[src/rtl/pdes_dispatch_ctrl.sv]
// Dispatch controller for a PDES accelerator core: owns the AEG register file,
// sequences the core through IDLE/RUN/DONE/ABORT and serves CSR status reads.
module pdes_dispatch_ctrl #(
  parameter int unsigned NUM_AEG   = 8,
  parameter int unsigned AEG_IDX_W = 3,
  parameter int unsigned GVT_W     = 16
) (
  input  logic                   clk,
  input  logic                   rst_n,
  input  logic                   disp_inst_vld,
  input  logic [4:0]             disp_inst,
  input  logic [17:0]            disp_aeg_idx,
  input  logic                   disp_aeg_rd,
  input  logic                   disp_aeg_wr,
  input  logic [63:0]            disp_aeg_wr_data,
  output logic [17:0]            disp_aeg_cnt,
  output logic [15:0]            disp_exception,
  output logic                   disp_idle,
  output logic                   disp_stall,
  output logic                   disp_rtn_data_vld,
  output logic [63:0]            disp_rtn_data,
  input  logic                   is_master,
  input  logic                   core_done,
  input  logic [GVT_W-1:0]       core_gvt,
  output logic                   core_rst_n,
  output logic [NUM_AEG*64-1:0]  aeg_flat,
  input  logic                   csr_rd_vld,
  input  logic [15:0]            csr_address,
  output logic                   csr_rd_ack,
  output logic [63:0]            csr_rd_data
);

  typedef enum logic [1:0] {
    ST_IDLE  = 2'd0,
    ST_RUN   = 2'd1,
    ST_DONE  = 2'd2,
    ST_ABORT = 2'd3
  } state_t;

  typedef enum logic [1:0] {
    END_NONE    = 2'd0,
    END_DONE    = 2'd1,
    END_TIMEOUT = 2'd2,
    END_ABORT   = 2'd3
  } end_t;

  state_t      state, state_nx;
  end_t        last_end, last_end_nx;
  logic [63:0] aeg [NUM_AEG];

  logic inst_start, inst_abort, inst_bad;
  logic idx_ok, bad_idx;
  logic run_done, timeout_hit, timeout_fire;

  assign inst_start  = disp_inst_vld && (disp_inst == 5'd0);
  assign inst_abort  = disp_inst_vld && (disp_inst == 5'd1);
  assign inst_bad    = disp_inst_vld && (disp_inst > 5'd1);
  assign idx_ok      = disp_aeg_idx < 18'(NUM_AEG);
  assign bad_idx     = (disp_aeg_rd || disp_aeg_wr) && !idx_ok;

  // Non-masters finish immediately; a master finishes on core_done.
  assign run_done     = (state == ST_RUN) && (!is_master || core_done);
  assign timeout_hit  = (state == ST_RUN) && (aeg[6] != '0) && (aeg[5] == aeg[6] - 64'd1);
  assign timeout_fire = timeout_hit && !run_done;

  assign disp_aeg_cnt = 18'(NUM_AEG);
  // A start is only pending while inst 0 is presented in IDLE; it is taken at the next edge.
  assign disp_idle    = (state == ST_IDLE) && !inst_start;
  assign disp_stall   = (state != ST_IDLE) || inst_start;

  for (genvar g = 0; g < NUM_AEG; g++) begin : g_flat
    assign aeg_flat[g*64 +: 64] = aeg[g];
  end

  // Next-state and end-reason selection; done beats timeout beats abort.
  always_comb begin
    state_nx    = state;
    last_end_nx = last_end;
    unique case (state)
      ST_IDLE: if (inst_start) state_nx = ST_RUN;
      ST_RUN: begin
        if (run_done) begin
          state_nx    = ST_DONE;
          last_end_nx = END_DONE;
        end else if (timeout_hit) begin
          state_nx    = ST_ABORT;
          last_end_nx = END_TIMEOUT;
        end else if (inst_abort) begin
          state_nx    = ST_ABORT;
          last_end_nx = END_ABORT;
        end
      end
      ST_DONE, ST_ABORT: state_nx = ST_IDLE;
      default: state_nx = ST_IDLE;
    endcase
  end

  // FSM, AEG file, registered dispatch/core/CSR outputs.
  always_ff @(posedge clk or negedge rst_n) begin
    if (!rst_n) begin
      state             <= ST_IDLE;
      last_end          <= END_NONE;
      core_rst_n        <= 1'b0;
      disp_exception    <= '0;
      disp_rtn_data_vld <= 1'b0;
      disp_rtn_data     <= '0;
      csr_rd_ack        <= 1'b0;
      csr_rd_data       <= '0;
      for (int unsigned i = 0; i < NUM_AEG; i++) aeg[i] <= '0;
    end else begin
      state          <= state_nx;
      last_end       <= last_end_nx;
      core_rst_n     <= (state_nx == ST_RUN) && is_master;
      disp_exception <= {13'h0, timeout_fire, bad_idx, inst_bad};

      for (int unsigned i = 0; i < NUM_AEG; i++) begin
        if (disp_aeg_wr && (disp_aeg_idx == 18'(i)) && i != 4 && i != 5 && i != 7)
          aeg[i] <= disp_aeg_wr_data;
      end

      if ((state == ST_IDLE) && inst_start)
        aeg[5] <= '0;
      else if ((state == ST_RUN) && (aeg[5] != '1))
        aeg[5] <= aeg[5] + 64'd1;

      if ((state == ST_RUN) && is_master && core_done)
        aeg[4] <= 64'(core_gvt);

      // Status snapshot pairs the end reason being recorded with the state it was
      // recorded from, so it trails the live FSM state by one cycle.
      aeg[7] <= {60'h0, last_end_nx, state};

      disp_rtn_data_vld <= disp_aeg_rd;
      disp_rtn_data     <= (disp_aeg_rd && idx_ok) ? aeg[disp_aeg_idx[AEG_IDX_W-1:0]] : '0;

      csr_rd_ack <= csr_rd_vld;
      if (csr_rd_vld) begin
        unique case (csr_address)
          16'd0:   csr_rd_data <= aeg[7];
          16'd1:   csr_rd_data <= aeg[4];
          16'd2:   csr_rd_data <= aeg[5];
          default: csr_rd_data <= '0;
        endcase
      end else begin
        csr_rd_data <= '0;
      end
    end
  end

endmodule

[config.mk]
export PLATFORM = asap7
export DESIGN_NAME = pdes_dispatch_ctrl
export DESIGN_NICKNAME = d
export VERILOG_FILES = /design/src/rtl/pdes_dispatch_ctrl.sv
export SDC_FILE = /design/constraint.sdc
export NUM_CORES = 1
export LEC_CHECK = 0
export BUFFER_PORTS_ARGS = -buffer_cell BUFx2_ASAP7_75t_R
export CAP_MARGIN = 20
export CORE_ASPECT_RATIO = 0.9
export CORE_MARGIN = 1.2
export CORE_UTILIZATION = 30
export CORNER = BC
export CTS_CLUSTER_DIAMETER = 10
export DETAILED_ROUTE_END_ITERATION = 10
export PLACE_DENSITY_LB_ADDON = 0.3
export RECOVER_POWER = 50
export SYNTH_ARGS = -nofsm -noshare
export SYNTH_HDL_FRONTEND = slang
export SYNTH_SLANG_ARGS = --single-unit
[constraint.sdc]
# times in ps, capacitances in fF
create_clock -name clk -period 410 [get_ports clk]
set_input_delay 41 -clock clk [delete_from_list [all_inputs] [get_ports clk]]
set_output_delay 41 -clock clk [all_outputs]
set_load 2 [all_outputs]
==> results.cfg, run 1 <==
[worst_setup_path]
crit_path_top_delay_cell = AND3x1
cp.arrival_ps = 437
cp_slowest_stage_delay_ps = 55
cp-start-kind = flip-flop
critPathBufInv = 0
critPathTopFamily = simple AND/OR/NAND/NOR gates
criticalPathCategory = reg2reg
crit_path_max_fanout = 21
worstPathCellList = AND5x2, AND3x1, AND3x1, AO21x1, AND5x1, AND4x1, AND4x1, AND5x2, AND2x2
endpoint_kind = flip-flop
crit_required_ps = 467

[timing]
period_share_pct = 92.7
tns_ps = 0
setup_ws_ps = 29.9
rsz0062_at_grt = false
fmax_ghz = 2.63
whs_ps = 6.97
relSlewSlack_pct = -4.39
finalHoldViolCount = 0
slew_viol_final = 42
tightestPinTransition_ps = 334
post-route-min-period_ps = 380
fin_skew_ps = 9.14
setup_viol = 0

[placed_design]
pre_cts_ws_ps = 50.6
hpwl_um = 13000
portBuffers = 666
place.gp.congestion = 0.646
place_area_um2 = 523

[clock_tree]
cts_buffers = 39
htree_levels = 2
cts.sinks = 540
cts_tree = built
postCtsSetupBuffers = 0
clkTransAtPathRegs_ps = 16
clk_path_buf_depth = 3
clock_latency_ps = 77
clockRootBuffer = BUFx8

[power]
ir_drop_mv = 3.95
pwr-share-seq_pct = 39.9
p_clk_share_pct = 47.8
power.density_nw_per_um2 = 6810
p_sw_share_pct = 31.5
p_comb_share_pct = 12.3
p_leak_nw = 322
p_int_mw = 2.58
p_sw_mw = 1.19

[synth]
syn_inst = 3432
synth-seq-cells = 540
synth_area_per_cell_um2 = 0.132
synth_area_um2 = 453
ys_seq_area_share_pct = 45.2
yosysWarnings = 1
synth_cell_types = 43

[layout]
fin_nets = 4855
fillers = 7593
final_core_util_pct = 37.2
antenna_cells = 0
drive_gt1_share_pct = 31.2
syn2layout_area_growth_pct = 22.2
fin_area_um2 = 554

[floorplanning]
core_um2 = 1490
rows = 135
num_io_pins = 806
die_h_um = 39.3
die_w_um = 43.4
start_util_pct = 30.4
die_area_um2 = 1700

[grt]
grt_max_degree = 72
gr-total-overflow = 0
grt_pass1_wl_um = 22600
grt_pass1_vias = 32500
grt_use_total_pct = 11.1

[hold_path]
hp-class = in2reg

[routing]
drtIter0Drc = 956
routedWlPerCell_um = 3.25
vias = 37900
via_per_inst = 7.44
drt_first_pass_iters = 5
routed_wl_um = 16500
antenna_left = 0
drc = 0

[flow_run]
cap_viol_max_count = 1

[outcome]
violations = capacitance limit, slew limit
status = finished with violations
[worst min-delay path: stages]
cell,delay [ps]
BUFx2,10
BUFx2,12
BUFx2,18
AO21x1,17
[power groups by stage]
| stage | clock, mW | combinational (mW) | sequential, mW |
|---|---|---|---|
| floorplan | 0 | 0.284 | 1.54 |
| global placement | 0 | 0.424 | 1.54 |
| detailed placement | 0 | 0.424 | 1.54 |
| CTS | 1.81 | 0.465 | 1.50 |
| global route | 1.88 | 0.490 | 1.50 |
| finish | 1.80 | 0.465 | 1.50 |
[timing repair]
item,in CTS,in global routing
hold buffers,206,0
hold endpoints to repair,422,0
setup endpoints to repair,0,0
[cells in the mapped netlist (all sizes together)]
cell type,count,share of area (%)
NOR3,5,0.18
NAND3,5,0.18
OAI21,11,0.28
NOR2,357,6.9
OA21,16,0.36
OA31,1,0.048
AND2,70,1.4
OA22,16,0.51
NAND2,182,3.5
XOR2,43,1.5
OR3,107,2.1
OA211,159,4.1
AND3,165,3.2
AO32,3,0.077
AO31,2,0.10
AO21,384,7.4
AO22,2,0.058
TIELO,1,0.0097
BUF,414,6.8
AOI21,14,0.36
TIEHI,1,0.0097
OA222,14,0.54
INV,570,5.5
OR5,22,0.57
AO221,13,0.42
OAI22,54,1.7
AOI211,6,0.23
DFFASRHQN,540,45
AND4,81,1.8
OR4,34,0.77
AND5,48,1.4
OR2,28,0.54
XNOR2,64,2.3
[per-layer routing]
layer / vias to the layer above / GRT usage, % / routed length [µm]
M7: - / 0.0294 / 4
M2: 21100 / 24.2 / 5780
M3: 3041 / 23.9 / 8250
M4: 731 / 3.36 / 1760
M6: 2 / 0.00357 / 5
M5: 12 / 2.62 / 726
M1: 13000 / - / -
[per-stage QoR]
step,total power [mW],instances
floorplan,1.82,4109
global placement,1.96,4819
detailed placement,1.96,4819
CTS,3.78,5093
global route,3.87,5093
finish,3.77,5093
[layout by cell type (no fill, tap or decap), drive strengths merged, types with 22 or more instances in the layout]
cell,n
BUF,1037
INV,584
TIEHI,541
DFFASRHQN,540
AO21,384
NOR2,357
NAND2,182
AND3,165
OA211,159
TIELO,138
OR3,107
AND4,81
AND2,70
XNOR2,64
OAI22,54
AND5,48
XOR2,43
OR4,34
OR2,28
OR5,22
[registers in the layout, summed over array words and instances, names as in the netlist]
name,cells
disp_rtn_data,64
state,2
disp_exception,3
last_end,1
aeg_flat,403
core_rst_n,1
disp_rtn_data_vld,1
csr_rd_ack,1
csr_rd_data,64
[layout make-up]
type,count,area (µm²),share of cell area (%)
Sequential cell,540,205,37.0
Multi-Input combinational cell,1906,193,34.8
Timing Repair Buffer,992,74.5,13.5
Tie cell,679,29.7,5.36
Inverter,570,25.0,4.51
Clock buffer,45,12.7,2.30
Tap cell,338,9.86,1.78
Clock inverter,23,4.56,0.824
[logic make-up (layout without fill, tap and decap cells)]
kind of cell    Yosys count  after routing  share of synthesized area, %
flops                   540            540                          45.2
buf+inv                 984           1630                          12.3
xor+xnor                107            107                          3.79
compound gates          695            695                          16.2
simple gates           1104           1104                          22.5
other cells               2            679                        0.0193
[worst paths after layout]
| check | from | to | slack (ps) | depth (start not counted) |
|---|---|---|---|---|
| hold reg to reg | state[1] | aeg_flat[449] | 44 | 1 |
| min in group asynchronous | rst_n | disp_rtn_data[43] | 14 | 4 |
| setup / recovery | aeg_flat[386] | disp_exception[2] | 30 | 9 |
| max in group asynchronous | rst_n | csr_rd_data[7] | 247 | 5 |
| hold / removal | disp_aeg_wr_data[57] | aeg_flat[121] | 7 | 4 |
| setup reg to reg | aeg_flat[386] | disp_exception[2] | 30 | 9 |
Power figures use the tool's default switching activity.
==> run 2, diff against run 1 <==
--- a/config.mk
+++ b/config.mk
@@ -9,10 +9,11 @@
 export CAP_MARGIN = 20
 export CORE_ASPECT_RATIO = 0.9
 export CORE_MARGIN = 1.2
-export CORE_UTILIZATION = 30
+export CORE_UTILIZATION = 25
 export CORNER = BC
 export CTS_CLUSTER_DIAMETER = 10
 export DETAILED_ROUTE_END_ITERATION = 10
+export HOLD_SLACK_MARGIN = 15.0
 export PLACE_DENSITY_LB_ADDON = 0.3
 export RECOVER_POWER = 50
 export SYNTH_ARGS = -nofsm -noshare
==> run 2 against run 1 <==
The flow still finishes with violations (capacitance limit, slew limit); clock power grew 33%; critical endpoint is now aeg_flat[112]; worst hold slack gained 15 ps; die area grew 19%; sequential share of layout area shrank 1.4 points; flip-flop and latch count is the same.
==> results.cfg, run 2 (same netlist as run 1, synthesis figures left out) <==
[worst_setup_path]
critPathBufInv = 4
crit_path_max_fanout = 74
worstPathCellList = BUFx2, BUFx6f, AND3x1, BUFx6f, NOR2x1, AO21x1, BUFx2
reg2reg_slack_ps = 18
cp.arrival_ps = 467
crit_path_top_delay_cell = AND3x1
cp-start-kind = input pin
cp_slowest_stage_delay_ps = 129
critPathTopFamily = buffers and inverters
criticalPathCategory = in2reg
endpoint_kind = flip-flop
crit_required_ps = 479

[grt]
grt_max_degree = 91
grt_pass1_wl_um = 23900
grt_use_total_pct = 10.0
grt_pass1_vias = 33200
gr-total-overflow = 0

[floorplanning]
die_w_um = 47.3
core_um2 = 1800
die_area_um2 = 2020
num_io_pins = 806
rows = 149
start_util_pct = 25.1
die_h_um = 42.8

[layout]
final_common_cell = BUFx2
fin_area_um2 = 576
final_core_util_pct = 31.9
fin_nets = 5047
regArea_um2 = 205
largest_reg_flops = 403
drive_gt1_share_pct = 33.9
multi_input_area_um2 = 193
layout_common_cells = BUFx2, INVx1, TIEHIx1
fillers = 8566
antenna_cells = 0
syn2layout_area_growth_pct = 27.1

[routing]
drc = 0
via_per_inst = 7.33
routedWlPerCell_um = 3.33
drtIter0Drc = 1037
vias = 39000
antenna_left = 0
drt_first_pass_iters = 6
routed_wl_um = 17700

[timing]
relSlewSlack_pct = -25.5
tns_ps = 0
setup_viol = 0
period_share_pct = 97.1
tightestPinTransition_ps = 402
fin_skew_ps = 8.24
rsz0062_at_grt = false
slew_viol_final = 41
finalHoldViolCount = 0
post-route-min-period_ps = 398
fmax_ghz = 2.51

[power]
ir_drop_mv = 3.70
power.density_nw_per_um2 = 7630
p_leak_nw = 342
p_total_mw = 4.39

[clock_tree]
cts.sinks = 540
cts_tree = built
clock_latency_ps = 75
htree_levels = 2
clockRootBuffer = BUFx16f
postCtsResizedCells = 0
cts_buffers = 42
clkTransAtPathRegs_ps = 12
clk_path_buf_depth = 3

[flow_run]
cap_viol_max_count = 1

[hold_path]
hp-class = in2reg

[outcome]
violations = capacitance limit, slew limit
status = finished with violations

[placed_design]
place.gp.congestion = 0.623
place_area_um2 = 524
portBuffers = 666
hpwl_um = 13700
## run 2: cell types whose count changed in the layout (fill, tap and decap cells not counted), sizes merged
cell / previous run / this run
INV: 584 / 583
CKINVDC: 9 / 10
BUF: 1037 / 1230
## run 2: through the flow
| stage | worst slack [ps] | hold WS, ps | cells |
|---|---|---|---|
| after floorplan | 87.5 | 24.1 | 4109 |
| after global placement | 40.3 | 44.2 | 4860 |
| after detailed placement | 35.3 | 44.4 | 4860 |
| after CTS | 28.0 | 15.1 | 5320 |
| after global routing | 12.4 | 19.7 | 5321 |
| final | 12.0 | 22.4 | 5321 |
## run 2: report_power, final
group | internal [mW] | switching (mW) | total [mW] | leakage (nW)
combinational | 0.184 | 0.305 | 0.489 | 256
sequential | 1.49 | 0.0200 | 1.51 | 63.9
clock | 1.47 | 0.928 | 2.40 | 22.6
total | 3.14 | 1.25 | 4.39 | 342
## run 2: worst paths after layout
kind	startpoint	end	depth (start not counted)
max	disp_aeg_idx[0]	aeg_flat[112]	7
min	csr_address[1]	csr_rd_data[0]	5
max reg2reg	aeg_flat[386]	disp_exception[2]	9
min reg2reg	state[0]	aeg_flat[448]	1
max in group asynchronous	rst_n	disp_rtn_data[48]	5
min in group asynchronous	rst_n	aeg_flat[379]	5
## run 2: area by class of cell
cell class,count,share of cell area (%)
tap,373,1.89
clock buffer,49,3.33
clock inverter,23,0.861
multi-input combinational,1906,33.5
tie,679,5.16
inverter,570,4.33
timing repair buffer,1181,15.4
sequential,540,35.6
## run 2: repair_timing
| item | CTS | global route |
|---|---|---|
| setup buffers | 0 | 0 |
| hold endpoints to repair | 412 | 0 |
| hold buffers | 388 | 0 |
## run 2: layer usage
| metal | GRT usage, % | routed length [µm] | part of all wire (%) |
|---|---|---|---|
| M2 | 23.6 | 6800 | 38 |
| M7 | 0 | 0 | 0 |
| M3 | 19.6 | 8170 | 46 |
| M6 | 0.0336 | 17 | 0.096 |
| M4 | 3.34 | 1990 | 11 |
| M5 | 2.64 | 747 | 4.2 |
## run 2: worst reg2reg max path, stage by stage (launching register included)
cell	delay [ps]
DFFASRHQNx1	60
AND5x2	55
AND3x1	62
AND3x1	52
AO21x1	22
AND5x1	31
AND4x1	24
AND4x1	26
AND5x2	26
AND2x2	16
==> run 3, diff against run 2 <==
--- a/config.mk
+++ b/config.mk
@@ -5,6 +5,7 @@
 export SDC_FILE = /design/constraint.sdc
 export NUM_CORES = 1
 export LEC_CHECK = 0
+export ABC_AREA = 1
 export BUFFER_PORTS_ARGS = -buffer_cell BUFx2_ASAP7_75t_R
 export CAP_MARGIN = 20
 export CORE_ASPECT_RATIO = 0.9
==> run 3 against run 2 <==
The flow now finishes without violations; power decreased by 3.6%; core utilization decreased by 0.14 points; largest cell class is now multi-input gates; sequential share of layout area decreased by 1.3 points; first-iteration DRC count decreased by 13%; synthesized area increased by 4.8%; synthesized cell count increased by 7.1%; register-to-register slack improved by 22 ps; non-clock buffer count decreased by 92; combinational power increased by 21%.
==> results.cfg, run 3 <==
[worst_setup_path]
endpoint_kind = flip-flop
cp-start-kind = flip-flop
worstRegToRegCells = 15
criticalPathCategory = reg2reg
r2r_start = aeg_flat[385]
reg2reg_slack_ps = 40
r2r_end = last_end[0]
crit_path_max_fanout = 7
crit_required_ps = 459
cp.arrival_ps = 419

[power]
power.density_nw_per_um2 = 7080
p_total_mw = 4.24
ir_drop_mv = 3.53
p_leak_nw = 316

[layout]
layout_common_cells = BUFx2, INVx1, TIEHIx1
fin_nets = 5283
antenna_cells = 0
final_common_cell = BUFx2
fin_area_um2 = 598
syn2layout_area_growth_pct = 25.9
largest_reg_flops = 403
drive_gt1_share_pct = 29.0

[timing]
slew_viol_final = 0
tightestPinTransition_ps = 263
rsz0062_at_grt = false
finalHoldViolCount = 0
fin_skew_ps = 12.0
tns_ps = 0
fmax_ghz = 2.71
whs_ps = 22.7
relSlewSlack_pct = 17.7
period_share_pct = 90.1
setup_viol = 0
post-route-min-period_ps = 370

[placed_design]
portBuffers = 666
place.gp.congestion = 0.602
hpwl_um = 13900
place_area_um2 = 550

[routing]
routedWlPerCell_um = 3.24
wl_m2_um = 6990
drc = 0
wl_m3_um = 8320
via_per_inst = 7.08
vias = 39400
drtIter0Drc = 899
antenna_left = 0
routed_wl_um = 18100
dr_wl_m4_um = 1950
drt_first_pass_iters = 6

[floorplanning]
core_um2 = 1880
num_io_pins = 806
start_util_pct = 25.2
die_w_um = 48.3
die_area_um2 = 2110
die_h_um = 43.7
rows = 152

[grt]
grt_use_total_pct = 9.83
gr-total-overflow = 0
grt_max_degree = 83
grt_pass1_vias = 34100
grt_pass1_wl_um = 24400

[clock_tree]
clkTransAtPathRegs_ps = 19
clock_latency_ps = 74
clk_path_buf_depth = 3
cts.sinks = 540
postCtsSetupBuffers = 0
cts_tree = built
clockRootBuffer = BUFx16f
htree_levels = 2
cts_buffers = 41

[synth]
synth_flop_cell = DFFASRHQNx1
synth.most_common_cell = INVx1
synth_area_per_cell_um2 = 0.129
yosysTopAreaCellShare_pct = 43.1
synth-seq-cells = 540
yosys.area.top_type = DFFASRHQNx1
netlist_top_cells_count = INVx1, DFFASRHQNx1, NOR2x1
syn_inst = 3675
async_flop_share_pct = 100
yosysWarnings = 1
ys_seq_area_share_pct = 43.1
yosys-top-cells-area = DFFASRHQNx1, NOR2x1, AO21x1
synth_area_um2 = 475
synth_cell_types = 34

[hold_path]
hold_depth = 5
min_from = disp_aeg_wr_data[0]
hp-class = in2reg
whs_endpoint = aeg_flat[64]

[flow_run]
cap_viol_max_count = 0

[outcome]
status = complete, no violations
[run 3: cell types whose count changed after synthesis, sizes merged, moves of 86 or more]
cell	before	now
AO22	2	109
INV	570	711
BUF	414	328
OR3	107	6
NOR2	357	541
OA211	159	14
[run 3: metrics by stage]
step,setup slack [ps],cells,utilization [%]
finish,40.4,5567,31.8
global route,30.6,5567,31.8
CTS,47.8,5566,31.8
detailed placement,49.3,5164,29.2
global placement,55.0,5164,29.2
floorplan,88.0,4352,-
[run 3: final cells by class]
cell class,count,area [µm²]
Clock buffer,48,18.4
Clock inverter,25,6.71
Fill cell,9260,1280
Inverter,711,31.2
Multi-Input combinational cell,2094,215
Sequential cell,540,205
Tap cell,381,11.1
Tie cell,679,29.7
Timing Repair Buffer,1089,81.3
[run 3: worst max-delay path, stage by stage (launching register included)]
cell,delay (ps)
DFFASRHQNx1,66
NAND2x2,29
NOR2x2,25
NAND2x2,30
NOR2x1,26
NAND3x1,27
NOR3x1,23
INVx1,18
NAND2x1,10
NAND3x1,14
NOR3x1,12
NAND2x1,11
NOR2x1,12
NAND3x1,17
OAI21x1,10
NAND2x1,10
[run 3: repair_timing]
item,4_1_cts,5_1_grt
hold buffers,329,0
hold endpoints to repair,430,0
resized for setup,0,0
[run 3: cell families after synthesis]
group | synth area share, %
buffers and inverters | 11.6
AND/OR/NAND/NOR | 24.0
AO/OA/AOI/OAI | 17.2
other | 0.0184
flip-flops | 43.1
XOR/XNOR | 4.02
[run 3: how the worst max path moves through the flow]
stage                  start            end  slack [ps]
4_1_cts        aeg_flat[385]  aeg_flat[451]          48
2_1_floorplan  aeg_flat[387]  aeg_flat[451]          88
3_3_place_gp   aeg_flat[321]  aeg_flat[370]          55
5_1_grt        aeg_flat[321]  aeg_flat[370]          31
6_report       aeg_flat[385]    last_end[0]          40
3_5_place_dp   aeg_flat[321]  aeg_flat[370]          49
[run 3: report_power, final]
group	internal [mW]	switching [mW]
Combinational	0.216	0.374
Sequential	1.23	0.0332
Clock	1.42	0.962
Total	2.87	1.37
[run 3: per-layer routing]
metal | vias up | share of wire [%] | track usage [%]
M7 | - | 0 | 0
M6 | 0 | 0 | 0
M5 | 0 | 4.4 | 2.28
M4 | 617 | 11 | 3.44
M3 | 2756 | 46 | 19.3
M2 | 22300 | 39 | 23.1
M1 | 13700 | - | -
